===== src/rtl/spi_controller.sv =====
// SPI mode-0 initiator: shifts one 16-bit frame {rw, addr[6:0], data[7:0]} MSB first
// and captures the last eight cipo bits as read data.
module spi_controller #(
    parameter int unsigned CLK_DIV  = 4,
    parameter int unsigned CS_SETUP = 2,
    parameter int unsigned CS_HOLD  = 2,
    parameter int unsigned CS_GAP   = 4
) (
    input  logic       clk,
    input  logic       rst_n,
    input  logic       req_valid_i,
    output logic       req_ready_o,
    input  logic       req_write_i,
    input  logic [6:0] req_addr_i,
    input  logic [7:0] req_data_i,
    input  logic       cipo_i,
    output logic       sclk_o,
    output logic       copi_o,
    output logic       ncs_o,
    output logic       busy_o,
    output logic       done_o,
    output logic [7:0] rd_data_o
);

    localparam int unsigned DivW   = (CLK_DIV > 1) ? $clog2(CLK_DIV) : 1;
    localparam int unsigned CntMax = (CS_SETUP > CS_HOLD) ?
                                     ((CS_SETUP > CS_GAP) ? CS_SETUP : CS_GAP) :
                                     ((CS_HOLD > CS_GAP) ? CS_HOLD : CS_GAP);
    localparam int unsigned CntW   = (CntMax > 1) ? $clog2(CntMax) : 1;

    typedef enum logic [2:0] {StIdle, StSetup, StShift, StHold, StGap} state_e;

    state_e            state_q;
    logic [CntW-1:0]   cnt_q;
    logic [DivW-1:0]   div_q;
    logic [3:0]        bit_q;
    logic [15:0]       shift_q;
    logic [7:0]        rx_q;
    logic [7:0]        rd_data_q;
    logic              sclk_q, copi_q, ncs_q, busy_q, done_q, ready_q;

    always_ff @(posedge clk or negedge rst_n) begin
        if (!rst_n) begin
            state_q   <= StIdle;
            cnt_q     <= '0;
            div_q     <= '0;
            bit_q     <= '0;
            shift_q   <= '0;
            rx_q      <= '0;
            rd_data_q <= '0;
            sclk_q    <= 1'b0;
            copi_q    <= 1'b0;
            ncs_q     <= 1'b1;
            busy_q    <= 1'b0;
            done_q    <= 1'b0;
            ready_q   <= 1'b1;
        end else begin
            done_q <= 1'b0;
            case (state_q)
                StIdle: begin
                    if (req_valid_i) begin
                        shift_q <= {req_write_i, req_addr_i, req_data_i};
                        copi_q  <= req_write_i;
                        ncs_q   <= 1'b0;
                        busy_q  <= 1'b1;
                        ready_q <= 1'b0;
                        cnt_q   <= CntW'(CS_SETUP - 1);
                        state_q <= StSetup;
                    end
                end
                StSetup: begin
                    if (cnt_q == '0) begin
                        div_q   <= DivW'(CLK_DIV - 1);
                        bit_q   <= 4'd15;
                        state_q <= StShift;
                    end else begin
                        cnt_q <= cnt_q - CntW'(1);
                    end
                end
                StShift: begin
                    if (div_q != '0) begin
                        div_q <= div_q - DivW'(1);
                    end else if (!sclk_q) begin
                        sclk_q <= 1'b1;
                        rx_q   <= {rx_q[6:0], cipo_i};
                        div_q  <= DivW'(CLK_DIV - 1);
                    end else begin
                        // Falling edge: either present the next bit or leave for HOLD.
                        sclk_q <= 1'b0;
                        if (bit_q == 4'd0) begin
                            cnt_q   <= CntW'(CS_HOLD - 1);
                            state_q <= StHold;
                        end else begin
                            bit_q   <= bit_q - 4'd1;
                            shift_q <= {shift_q[14:0], 1'b0};
                            copi_q  <= shift_q[14];
                            div_q   <= DivW'(CLK_DIV - 1);
                        end
                    end
                end
                StHold: begin
                    if (cnt_q == '0) begin
                        ncs_q     <= 1'b1;
                        copi_q    <= 1'b0;
                        done_q    <= 1'b1;
                        rd_data_q <= rx_q;
                        cnt_q     <= CntW'(CS_GAP - 1);
                        state_q   <= StGap;
                    end else begin
                        cnt_q <= cnt_q - CntW'(1);
                    end
                end
                StGap: begin
                    if (cnt_q == '0) begin
                        busy_q  <= 1'b0;
                        ready_q <= 1'b1;
                        state_q <= StIdle;
                    end else begin
                        cnt_q <= cnt_q - CntW'(1);
                    end
                end
                default: state_q <= StIdle;
            endcase
        end
    end

    assign req_ready_o = ready_q;
    assign sclk_o      = sclk_q;
    assign copi_o      = copi_q;
    assign ncs_o       = ncs_q;
    assign busy_o      = busy_q;
    assign done_o      = done_q;
    assign rd_data_o   = rd_data_q;

endmodule


===== config.mk =====
export PLATFORM = asap7
export DESIGN_NAME = spi_controller
export DESIGN_NICKNAME = d
export VERILOG_FILES = /design/src/rtl/spi_controller.sv
export SDC_FILE = /design/constraint.sdc
export NUM_CORES = 1
export LEC_CHECK = 0
export ABC_AREA = 1
export CORE_AREA = 1 1 9.1 9.3
export CORNER = BC
export DETAILED_ROUTE_END_ITERATION = 10
export DIE_AREA = 0 0 10.1 10.3
export DONT_BUFFER_PORTS = 1
export PLACE_DENSITY = 0.8
export RECOVER_POWER = 50
export SLEW_MARGIN = 10
export SYNTH_ARGS = -nofsm -noshare
export SYNTH_HDL_FRONTEND = slang
export SYNTH_SLANG_ARGS = --single-unit

===== constraint.sdc =====
# times in ps, capacitances in fF
create_clock -name clk -period 200 [get_ports clk]
set_input_delay 30 -clock clk [delete_from_list [all_inputs] [get_ports clk]]
set_output_delay 30 -clock clk [all_outputs]
set_load 1 [all_outputs]

* After elaboration in Yosys (flattened, before gate mapping) *
Cells that the tools add are included.

operators by class
  reduce and logical (&&, ||, !) cells = 22
  $add $sub $neg = 3
  bitwise operators = 2
  eq/ne operators = 14
  multiplexer cells = 45

operators by type and width
  kind                                               count
  two-way mux 15 bit                                 4
  case mux 15 bit (2 select lines)                   1
  two-way mux 3 bit                                  7
  two-way mux 2 bit                                  10
  inequality test 2 bit (second input constant)      9
  two-way mux 4 bit                                  4
  case mux 3 bit (5 select lines)                    1
  AND reduction 3 bit                                4
  AND reduction 6 bit                                2
  two-way mux 1 bit                                  11
  AND reduction 5 bit                                2
  nonzero test 2 bit                                 5
  case mux 2 bit (4 select lines)                    1
  case mux 4 bit (2 select lines)                    1
  AND reduction 7 bit                                1
  == test 3 x 2 -> 1 bit (second input constant)     2
  case mux 1 bit (2 select lines)                    3
  logical NOT 4 bit                                  1
  inequality test 4 bit (second input constant)      1
  case mux 2 bit (2 select lines)                    1
  AND reduction 2 bit                                2
  nonzero test 4 bit                                 1
  subtractor 2 x 1 -> 2 bit (second input constant)  2
  subtractor 4 x 1 -> 4 bit (second input constant)  1
  other kinds (8)                                    9

word-level totals
  output and inout bits = 14
  register bits = 48
  input port bits = 20
  logic and storage cells = 99

* Depth between registers and ports, before layout *
Gate-level depths: netlist (run 1).

  word-level depth = 5
  mapped depth = 8
  depth with buffers taken out = 7

* Worst setup path after synthesis (run 1) *
Ideal clock, no wire load.

  path kind = reg-to-reg
  start = register bit_q[0]
  end = register shift_q[0]
  required time = 185.0 ps
  period minus slack after synthesis = 188.9 ps
  data arrival time = 173.9 ps
  path slack = 11.1 ps
  setup time = 15.0 ps
  cell stages (with the launch flop) = 7
  path buffers = 1
  cells stage by stage = DFFASRHQNx1 > NAND2x1 > NOR2x1 > OAI21x1 > NAND2x2 > BUFx12f > OAI21x1

on the way
  cells in the longest elaborated chain, start to end = 3

ends and longest elaborated chain
  item                             RTL line  RTL
  from (decl)                      36        logic [3:0] bit_q;
  from (signal assigned)           94        bit_q <= bit_q - 4'd1;
  logical NOT 4 bit                90        if (bit_q == 4'd0) begin
  inequality test 2 bit (no line)  -
  AND reduction 5 bit (no line)    -
  to (signal assigned)             62        shift_q <= {req_write_i, req_addr_i, req_data_i};
  to (signal assigned)             95        shift_q <= {shift_q[14:0], 1'b0};
  to (decl)                        37        logic [15:0] shift_q;

No other way between the ends.
A chain may end at the register's enable or synchronous reset.

* Worst setup path after layout (run 1) *
  start = register state_q[0]
  end = register rx_q[0]

on the way
  cells in the longest elaborated chain, start to end = 2

ends and longest elaborated chain
  item                           RTL line  RTL
  from (decl)                    33        state_e state_q;
  from (signal assigned)         44        state_q <= StIdle;
  from (signal assigned)         68        state_q <= StSetup;
  from (signal assigned)         75        state_q <= StShift;
  == test 3 x 2 -> 1 bit         59        case (state_q)
  AND reduction 3 bit (no line)  -
  to (signal assigned)           85        rx_q <= {rx_q[6:0], cipo_i};
  to (decl)                      38        logic [7:0] rx_q;

No other way between the ends.

==> results of run 1 <==
==> stage by stage <==
step	instance area [um^2]	power, W	setup WS [ps]
2_1_floorplan	42.1	0.00198	11.1
3_3_place_gp	43.8	0.00206	9.30
3_5_place_dp	43.8	0.00207	7.24
4_1_cts	46.0	0.00228	0.589
5_1_grt	46.2	0.00237	0.362
6_report	46.2	0.00228	7.03
==> metal layers <==
| metal | vias to the layer above | share of wire [%] | track usage [%] | wire length, um |
|---|---|---|---|---|
| M6 | 0 | 0 | 0 | 0 |
| M1 | 1011 | - | - | - |
| M4 | 32 | 8.0 | 2.27 | 52 |
| M3 | 142 | 50 | 15.6 | 322 |
| M7 | - | 0 | 0 | 0 |
| M2 | 1476 | 37 | 19.1 | 239 |
| M5 | 0 | 5.4 | 3.38 | 35 |
==> worst max path at each step <==
stage	endpoint	start	slack (ps)	cells past startpoint
after global placement	bit_q[2]	state_q[0]	9	5
after floorplan	shift_q[0]	bit_q[0]	11	6
final	rx_q[0]	state_q[0]	7	7
after global routing	rx_q[0]	state_q[0]	0.4	7
after detailed placement	bit_q[2]	state_q[0]	7	5
after CTS	bit_q[2]	state_q[0]	0.6	5
==> state kept, by name, summed over array words and instances (netlist names) <==
register and flops:
div_q 2, cnt_q 2, bit_q 4, req_ready_o 1, copi_o 1, busy_o 1
state_q 3, rd_data_o 8, sclk_o 1, done_o 1, ncs_o 1, rx_q 8
shift_q 15
==> where the power goes <==
group	total [W]	leakage [nW]	switching [W]	internal, W
Clock	0.000189	0.500	0.000124	0.0000645
Combinational	0.00133	14.3	0.000797	0.000535
Sequential	0.000763	5.55	0.000139	0.000625
Total	0.00228	20.3	0.00106	0.00122
==> synth_stat cells (all sizes together) <==
cell type	instances	area, um^2
DFFASRHQN	48	18.2
NOR2	42	3.91
NOR3	2	0.321
AO21	45	3.94
AOI21	12	1.40
OA211	1	0.117
NAND3	8	1.28
AND3	2	0.175
NAND2	22	2.16
TIEHI	1	0.0437
OAI21	30	3.50
OR4	3	0.306
OA21	9	0.919
AND2	3	0.262
XOR2	3	0.481
AOI211	1	0.175
OAI22	1	0.146
INV	31	1.41
BUF	12	1.34
==> placed cells by master (no fill, tap or decap) <==
cell type / instances
DFFASRHQNx1_ASAP7_75t_R: 48
TIEHIx1_ASAP7_75t_R: 48
AO21x1_ASAP7_75t_R: 44
NOR2x1_ASAP7_75t_R: 37
OAI21x1_ASAP7_75t_R: 30
INVx1_ASAP7_75t_R: 29
BUFx2_ASAP7_75t_R: 26
NAND2x1_ASAP7_75t_R: 18
BUFx3_ASAP7_75t_R: 14
AOI21x1_ASAP7_75t_R: 12
OA21x2_ASAP7_75t_R: 9
NAND3x1_ASAP7_75t_R: 8
NOR2x2_ASAP7_75t_R: 5
NAND2x2_ASAP7_75t_R: 4
INVx3_ASAP7_75t_R: 3
XOR2x2_ASAP7_75t_R: 3
OR4x1_ASAP7_75t_R: 3
AND2x2_ASAP7_75t_R: 3
NOR3x1_ASAP7_75t_R: 2
AND3x1_ASAP7_75t_R: 2
AO21x2_ASAP7_75t_R: 1
OAI22x1_ASAP7_75t_R: 1
AOI211x1_ASAP7_75t_R: 1
OA211x2_ASAP7_75t_R: 1
BUFx8_ASAP7_75t_R: 1
INVx5_ASAP7_75t_R: 1
BUFx4f_ASAP7_75t_R: 1
==> repair_timing <==
action	4_1_cts	5_1_grt
hold buffers	21	0
setup buffers	0	1
endpoints found under the setup margin	0	21
resized for setup	0	4
hold endpoints to repair	66	0
==> logic make-up after synthesis <==
logic type,count (synthesis)
AO/OA/AOI/OAI,99
AND/OR/NAND/NOR,82
flip-flops,48
buffers and inverters,43
XOR/XNOR,3
other,1
==> area by class of cell <==
cell class | instances | share of cell area [%]
clock buffers | 6 | 1.17
clock inverters | 2 | 0.379
inverters | 31 | 3.06
multi-input cells | 184 | 41.5
flip-flops and latches | 48 | 39.4
well taps | 60 | 3.79
tie cells | 48 | 4.54
repair buffers | 36 | 6.22
==> critical path, cell delays in order, from the launching register on <==
cell and delay, ps:
DFFASRHQNx1_ASAP7_75t_R 54, NAND2x2_ASAP7_75t_R 22, NOR2x2_ASAP7_75t_R 19, NAND2x2_ASAP7_75t_R 22, NOR2x2_ASAP7_75t_R 25, NOR2x1_ASAP7_75t_R 12
AO21x1_ASAP7_75t_R 13, BUFx2_ASAP7_75t_R 13
==> reports/metrics.yaml, run 1 <==
timing_max_transition_violations_final: 0
max_cap_viol_count: 0
timing.setup.tns_ps: 0
seq_area_frac_synth_pct: 45.4
die_span_in_y_um: 10.3
timing.final.crit_share_pct: 96.5
fp.dieArea_um2: 104
area_delta_synth_final_pct: 15.3
sequential_cell_area_um2: 18.2
finalHoldViolCount: 0
io_pins: 34
timing.rr.end: "rx_q[0]"
worst_setup_hold_path_clk_slew_ps: 37
global_route.usage.total_pct: 8.18
outcome: "finished clean"
layout.filler_cells: 346
vdd.ir_drop.worst_mv: 11.1
multiInputGateArea_um2: 19.2
synth.yosys.warnings: 1
register_to_register_path_depth: 7
grt_setup_unrepaired: "false"
cts.sink_count: 48
worst-endpoint-arrival_ps: 224
max-clock-path-buffers: 2
crit_path_category: "reg -> reg"
leakagePower_nw: 20.3
drive_gt1_share_pct: 20.3
holdPathStages: 4
cts_tree: "built"
initial_core_util_pct: 61.5
synthSimpleGateAreaFrac_pct: 21.0
synthDistinctLibCells: 25
synthesized_area_fraction_occupied_by_xor_and_xnor_cells_pct: 1.20
count_of_placed_standard_cells_in_the_final_layout_fillers_left_out: 415
worst_ep_required_ps: 231
first_global_vias: 2480
routed_wire_length_per_instance_um: 1.57
fp-row-count: 30
startpoint_kind_of_the_worst_setup_timing_path: "flip-flop"
syn_avg_cell_area_um2: 0.145
avgViaCountPerCell: 6.41
holdCritStartpoint: "req_addr_i[4]"
setup-violations-final: 0
clk_root_buf: "BUFx2_ASAP7_75t_R"
detailedRoute.firstPassIterationCount: 4
netlist_instances: 276
dp_hpwl_um: 460
core_area_um2: 65.2
synth_fa_ha_area_share_pct: 0
critical_path.reg2reg.startpoint: "state_q[0]"
worst_skew_pair.late_latency_ps: 45
end_kind: "flip-flop"
grt_start_max_net_pins: 49
cts_made_buffers: 5
route.detailed.drc: 0
reg_to_reg_setup_timing_slack_ps: 7
critical_path_peak_fanout: 9
power_density_nw_per_um2: 49400
tightestPinTransition_ps: 169
post_synth_instance_area_um2: 40.1
route.vias.total: 2661
clock-skew-final_ps: 5.79
fin_crit_ps: 193
io_buffers: 0
maxClockFrequency_mhz: 5180
floorplan.die.width_um: 10.1
timing.max_slew.rel_slack_pct: 47.1
drt_first_iter_violations: 55
diodes: 0
synth-seq-cells: 48
num-nets-final: 374
gp_congestion: 0.567
first_pass_grt_wire_length_um: 1110
post-route-util_pct: 70.9
grt_overflow_total: 0
combinational_family_with_the_most_area_after_synthesis: "compound AO/OA/AOI/OAI gates"
routed_wl_um: 650
finalHoldWorstSlack_ps: 4.86
detail-route-antenna-nets: 0
timing.hold.worst.class: "in -> reg"
holdPathEnd: "shift_q[12]"
synth-compound-area-share_pct: 25.4
numPlacedInstances: 385
h-tree-depth: 2
No activity file was read; power rests on OpenSTA's default activity.
==> inputs of run 2 (changes only) <==
--- a/config.mk
+++ b/config.mk
@@ -11,7 +11,7 @@
 export DETAILED_ROUTE_END_ITERATION = 10
 export DIE_AREA = 0 0 10.1 10.3
 export DONT_BUFFER_PORTS = 1
-export PLACE_DENSITY = 0.8
+export PLACE_DENSITY = 0.82
 export RECOVER_POWER = 50
 export SLEW_MARGIN = 10
 export SYNTH_ARGS = -nofsm -noshare
==> reports/metrics.yaml, run 2 (synthesis gave the netlist of run 1 again) <==
outcome: "finished clean"  # unchanged
worst_skew_pair.late_latency_ps: 42  # was 45 ps
grt_start_max_net_pins: 49  # unchanged
route.detailed.drc: 0  # unchanged
cts.sink_count: 48  # unchanged
grt_overflow_total: 0  # unchanged
detail-route-antenna-nets: 0  # unchanged
global_route.usage.total_pct: 8.08  # was 8.18%
core_area_um2: 65.2  # unchanged
layout.filler_cells: 353  # was 346
initial_core_util_pct: 61.5  # unchanged
startpoint_kind_of_the_worst_setup_timing_path: "flip-flop"  # unchanged
setup-violations-final: 0  # unchanged
die_span_in_y_um: 10.3  # unchanged
worst_ep_required_ps: 229  # was 231 ps
numPlacedInstances: 383  # was 385
first_pass_grt_wire_length_um: 1110  # about the same
sequential_cell_area_um2: 18.2  # unchanged
maxClockFrequency_mhz: 5160  # was 5180 MHz
timing.max_slew.rel_slack_pct: 43.6  # was 47.1%
fp.dieArea_um2: 104  # unchanged
total_m3_wirelength_after_detailed_routing_um: 334  # was 322 um
most_frequent_cells_in_the_layout: "DFFASRHQNx1_ASAP7_75t_R (48), TIEHIx1_ASAP7_75t_R (48), AO21x1_ASAP7_75t_R (44)"  # unchanged
largest-register: "shift_q"  # unchanged
diodes: 0  # unchanged
cts_tree: "built"  # unchanged
clk_root_buf: "BUFx2_ASAP7_75t_R"  # unchanged
tightestPinTransition_ps: 181  # was 169 ps
fin_crit_ps: 194  # was 193 ps
power.switching_w: 0.00105  # was 0.00106 W
drive_gt1_share_pct: 19.1  # was 20.3%
io_buffers: 0  # unchanged
cts_made_buffers: 5  # unchanged
finalHoldViolCount: 0  # unchanged
path_buf_inv: 3  # was 1
power_density_nw_per_um2: 49600  # was 49,400 nW/um^2
sequentialPowerShare_pct: 33.8  # was 33.4%
pre_cts_slack_ps: 2.24  # was 7.24 ps
route.vias.total: 2603  # was 2,661
floorplan.die.width_um: 10.1  # unchanged
m4WireLength_um: 58  # was 52 um
routed_wl_um: 651  # was 650 um
combinational_cell_fraction_of_total_power_pct: 57.7  # was 58.3%
detailedRoute.firstPassIterationCount: 4  # unchanged
timing.final.crit_share_pct: 96.9  # was 96.5%
num-nets-final: 369  # was 374
flip_flop_count_of_the_largest_register_after_layout: 15  # unchanged
drt_first_iter_violations: 48  # was 55
critical_path.slowest_cell: "DFFASRHQNx1_ASAP7_75t_R"  # unchanged
gp_congestion: 0.529  # was 0.567
timing.hold.worst.class: "in -> reg"  # unchanged
h-tree-depth: 2  # unchanged
cp_slowest_stage_delay_ps: 55  # was 54 ps
vdd.ir_drop.worst_mv: 10.4  # was 11.1 mV
worst_setup_hold_path_clk_slew_ps: 32  # was 37 ps
routed_wire_length_per_instance_um: 1.59  # was 1.57 um
io_pins: 34  # unchanged
fp-row-count: 30  # unchanged
first_global_vias: 2563  # was 2,480
crit_path_leading_delay_family: "buffers and inverters"  # was simple AND/OR/NAND/NOR gates
critical_path_peak_fanout: 18  # was 9
clock_power_share_pct: 8.5  # was 8.3%
intPower_w: 0.00122  # about the same
count_of_placed_standard_cells_in_the_final_layout_fillers_left_out: 410  # was 415
leakagePower_nw: 20.1  # was 20.3 nW
grt_setup_unrepaired: "false"  # unchanged
max-clock-path-buffers: 2  # unchanged
dp_hpwl_um: 479  # was 460 um
multiInputGateArea_um2: 19.2  # unchanged
area_delta_synth_final_pct: 14.4  # was 15.3%
max_cap_viol_count: 0  # unchanged
crit_path_category: "reg -> reg"  # unchanged
timing.setup.tns_ps: 0  # unchanged
clock-skew-final_ps: 4.38  # was 5.79 ps
cp_cell_sequence: "BUFx3 > INVx3 > NOR2x2 > NAND2x1 > NOR2x1 > INVx4 > AO21x1"  # was NAND2x2 > NOR2x2 > NAND2x2 > NOR2x2 > NOR2x1 > AO21x1 > BUFx2
avgViaCountPerCell: 6.35  # was 6.41
timing_max_transition_violations_final: 0  # unchanged
end_kind: "flip-flop"  # unchanged
worst-endpoint-arrival_ps: 223  # was 224 ps
fin_ws_ps: 6.10  # was 7.03 ps
m2Wirelength_um: 235  # was 239 um
netSwitchingFraction_pct: 46.2  # was 46.4%
## run 2: cell count changes in the layout (fill, tap and decap cells not counted)
cell and change:
BUFx3_ASAP7_75t_R -3, INVx5_ASAP7_75t_R -1, BUFx8_ASAP7_75t_R -1, BUFx12_ASAP7_75t_R +1, BUFx6f_ASAP7_75t_R +1, INVx3_ASAP7_75t_R -1
INVx4_ASAP7_75t_R +1, BUFx2_ASAP7_75t_R -1, BUFx4f_ASAP7_75t_R -1
## run 2: path summary, 6_finish.rpt
check	start	end	slack (ps)	cells after the start
worst max-delay path	state_q[2]	rd_data_o[7]	6	7
worst min-delay path	req_write_i	copi_o	2	4
worst max register to register	state_q[2]	rd_data_o[7]	6	7
worst min register to register	req_ready_o	req_ready_o	39	1
max in group asynchronous	rst_n	ncs_o	121	1
min in group asynchronous	rst_n	bit_q[3]	6	1
## run 2: cell type report
| type | instances | area share (%) |
|---|---|---|
| Multi-Input combinational cell | 184 | 41.8 |
| Clock inverter | 1 | 0.159 |
| Clock buffer | 7 | 1.46 |
| Inverter | 31 | 3.12 |
| Timing Repair Buffer | 31 | 5.44 |
| Tie cell | 48 | 4.58 |
| Sequential cell | 48 | 39.7 |
| Tap cell | 60 | 3.81 |
## run 2: power groups by stage
stage,Sequential (W),Combinational [W],Clock [W]
finish,0.000769,0.00131,0.000193
global route,0.000781,0.00137,0.000204
CTS,0.000769,0.00131,0.000194
detailed placement,0.000780,0.00129,0
global placement,0.000776,0.00127,0
floorplan,0.000755,0.00123,0
## run 2: worst register-to-register path, stage delays in order (launching register included)
cell                     delay [ps]
DFFASRHQNx1_ASAP7_75t_R          55
BUFx3_ASAP7_75t_R                26
INVx3_ASAP7_75t_R                11
NOR2x2_ASAP7_75t_R               15
NAND2x1_ASAP7_75t_R              14
NOR2x1_ASAP7_75t_R               17
INVx4_ASAP7_75t_R                21
AO21x1_ASAP7_75t_R               24
## run 2: per-layer routing
metal	global-route usage [%]	part of all wire, %	up-vias
M6	0	0	0
M2	18.1	36	1425
M4	2.83	8.9	26
M7	0	0	-
M5	2.15	3.5	0
M1	-	-	1001
M3	16.4	51	151
## run 2: timing repair
action | 4_1_cts | 5_1_grt
setup buffers | 0 | 0
hold buffers | 18 | 1
resized for setup | 1 | 5
endpoints found under the setup margin | 1 | 16
pin swaps | 0 | 1
hold endpoints to repair | 64 | 1
## run 2: metrics by stage
| stage | total power, W | util, % | hold WS [ps] | area (um^2) |
|---|---|---|---|---|
| floorplan | 0.00198 | - | 4.21 | 42.1 |
| global placement | 0.00205 | 66.9 | 14.5 | 43.6 |
| detailed placement | 0.00207 | 66.9 | 14.4 | 43.6 |
| CTS | 0.00227 | 70.1 | 0.159 | 45.7 |
| global route | 0.00236 | 70.4 | 1.01 | 45.9 |
| finish | 0.00227 | 70.4 | 2.38 | 45.9 |
==> inputs of run 3 (changes only) <==
--- a/config.mk
+++ b/config.mk
@@ -8,6 +8,7 @@
 export ABC_AREA = 1
 export CORE_AREA = 1 1 9.1 9.3
 export CORNER = BC
+export CTS_BUF_LIST = BUFx4_ASAP7_75t_R BUFx8_ASAP7_75t_R BUFx16f_ASAP7_75t_R
 export DETAILED_ROUTE_END_ITERATION = 10
 export DIE_AREA = 0 0 10.1 10.3
 export DONT_BUFFER_PORTS = 1
==> reports/metrics.yaml, run 3 (synthesis gave the netlist of run 1 again) <==
cp_cell_sequence: "BUFx3 > INVx3 > NOR2x2 > NAND2x1 > NOR2x1 > INVx3 > AO21x1"  # was BUFx3 > INVx3 > NOR2x2 > NAND2x1 > NOR2x1 > INVx4 > AO21x1
cts_made_buffers: 5  # unchanged
sequential_cell_area_um2: 18.2  # unchanged
fp-row-count: 30  # unchanged
fp.dieArea_um2: 104  # unchanged
first_pass_grt_wire_length_um: 1120  # was 1110 um
route.vias.total: 2575  # was 2,603
postPlaceCellArea_um2: 43.6  # unchanged
total_power_w: 0.00227  # about the same
initial_core_util_pct: 61.5  # unchanged
cts.sink_count: 48  # unchanged
gp_congestion: 0.529  # unchanged
core_area_um2: 65.2  # unchanged
drt_first_iter_violations: 48  # unchanged
path_buf_inv: 3  # unchanged
clk_root_buf: "BUFx4_ASAP7_75t_R"  # was BUFx2_ASAP7_75t_R
clock-skew-final_ps: 3.35  # was 4.38 ps
finalHoldViolCount: 0  # unchanged
worst_skew_pair.late_latency_ps: 43  # was 42 ps
worst-endpoint-arrival_ps: 226  # was 223 ps
crit_path_leading_delay_family: "buffers and inverters"  # unchanged
timing.max_slew.rel_slack_pct: 45.4  # was 43.6%
dp_hpwl_um: 479  # unchanged
stdcell_area_um2: 45.8  # was 45.9 um^2
max_cap_viol_count: 0  # unchanged
leakagePower_nw: 20.0  # was 20.1 nW
m4WireLength_um: 61  # was 58 um
floorplan.die.width_um: 10.1  # unchanged
flip_flop_count_of_the_largest_register_after_layout: 15  # unchanged
die_span_in_y_um: 10.3  # unchanged
maxClockFrequency_mhz: 5110  # was 5160 MHz
routed_wl_um: 644  # was 651 um
cp_slowest_stage_delay_ps: 53  # was 55 ps
crit_top_cell: "INVx3_ASAP7_75t_R"
power_density_nw_per_um2: 49600  # about the same
route.detailed.drc: 0  # unchanged
grt_setup_unrepaired: "false"  # unchanged
grt_overflow_total: 0  # unchanged
total_m3_wirelength_after_detailed_routing_um: 329  # was 334 um
avgViaCountPerCell: 6.30  # was 6.35
worst_setup_hold_path_clk_slew_ps: 21  # was 32 ps
diodes: 0  # unchanged
grt_start_max_net_pins: 49  # unchanged
largest-register: "shift_q"  # unchanged
critical_path_peak_fanout: 18  # unchanged
most_frequent_cells_in_the_layout: "DFFASRHQNx1_ASAP7_75t_R (48), TIEHIx1_ASAP7_75t_R (48), AO21x1_ASAP7_75t_R (44)"  # unchanged
detail-route-antenna-nets: 0  # unchanged
tightestPinTransition_ps: 175  # was 181 ps
io_buffers: 0  # unchanged
crit_path_category: "reg -> reg"  # unchanged
routed_wire_length_per_instance_um: 1.57  # was 1.59 um
setup-violations-final: 0  # unchanged
timing.setup.tns_ps: 0  # unchanged
outcome: "finished clean"  # unchanged
global_route.usage.total_pct: 8.12  # was 8.08%
multiInputGateArea_um2: 19.2  # unchanged
layout.filler_cells: 349  # was 353
max-clock-path-buffers: 2  # unchanged
timing_max_transition_violations_final: 0  # unchanged
end_kind: "flip-flop"  # unchanged
timing.final.crit_share_pct: 97.9  # was 96.9%
m2Wirelength_um: 229  # was 235 um
drive_gt1_share_pct: 18.9  # was 19.1%
worst_ep_required_ps: 230  # was 229 ps
cts_tree: "built"  # unchanged
finalHoldWorstSlack_ps: 0.0943  # was 2.38 ps
fin_crit_ps: 196  # was 194 ps
detailedRoute.firstPassIterationCount: 4  # unchanged
num-nets-final: 368  # was 369
startpoint_kind_of_the_worst_setup_timing_path: "flip-flop"  # unchanged
area_delta_synth_final_pct: 14.2  # was 14.4%
critical_path.slowest_cell: "DFFASRHQNx1_ASAP7_75t_R"  # unchanged
timing.hold.worst.class: "in -> reg"  # unchanged
io_pins: 34  # unchanged
h-tree-depth: 2  # unchanged
first_global_vias: 2569  # was 2,563
vdd.ir_drop.worst_mv: 10.4  # about the same
-- run 3: cell count changes in the layout (fill, tap and decap cells not counted), sizes merged --
cell,before,now
INV,32,33
BUF,38,36
-- run 3: routing by layer --
layer,global-route usage (%),part of all wire [%],vias to the layer above
M3,16.4,51,149
M6,0,0,0
M1,-,-,999
M4,2.83,9.5,26
M5,2.19,3.6,0
M2,18.2,36,1401
M7,0,0,-
-- run 3: worst paths after layout --
path	from	to	slack, ps	cells after the start
max reg2reg	state_q[2]	rd_data_o[7]	4	7
min in group asynchronous	rst_n	bit_q[3]	7	1
max	state_q[2]	rd_data_o[7]	4	7
max in group asynchronous	rst_n	ncs_o	124	1
min reg2reg	req_ready_o	req_ready_o	38	1
min	req_valid_i	ncs_o	0.09	2
-- run 3: worst reg2reg max path, stage by stage (launching register included) --
cell and delay (ps):
DFFASRHQNx1_ASAP7_75t_R 53, BUFx3_ASAP7_75t_R 25, INVx3_ASAP7_75t_R 12, NOR2x2_ASAP7_75t_R 14, NAND2x1_ASAP7_75t_R 14, NOR2x1_ASAP7_75t_R 16, INVx3_ASAP7_75t_R 24, AO21x1_ASAP7_75t_R 25
-- run 3: metrics by stage --
stage | std cells | setup slack [ps] | util (%)
final | 409 | 4.20 | 70.2
after detailed placement | 383 | 2.24 | 66.9
after CTS | 409 | 5.21 | 70.1
after global routing | 409 | 0.315 | 70.2
after global placement | 383 | 5.21 | 66.9
after floorplan | 323 | 11.1 | -
-- run 3: area by class of cell --
class | count | area share, %
multi-input cells | 184 | 41.9
inverters | 31 | 3.09
clock buffers | 6 | 1.34
clock inverters | 2 | 0.287
flip-flops and latches | 48 | 39.8
repair buffers | 30 | 5.23
tie cells | 48 | 4.59
well taps | 60 | 3.82
-- run 3: power by group --
group          total, W  internal, W  switching, W
Sequential     0.000769     0.000625      0.000144
Clock          0.000192    0.0000765      0.000115
Combinational   0.00131     0.000519      0.000790
Total           0.00227      0.00122       0.00105
-- run 3: repair_timing --
action | CTS | global route
hold buffers | 18 | 0
setup buffers | 0 | 0
gates resized for setup | 1 | 2
endpoints found under the hold margin | 64 | 0
setup endpoints to repair | 1 | 5
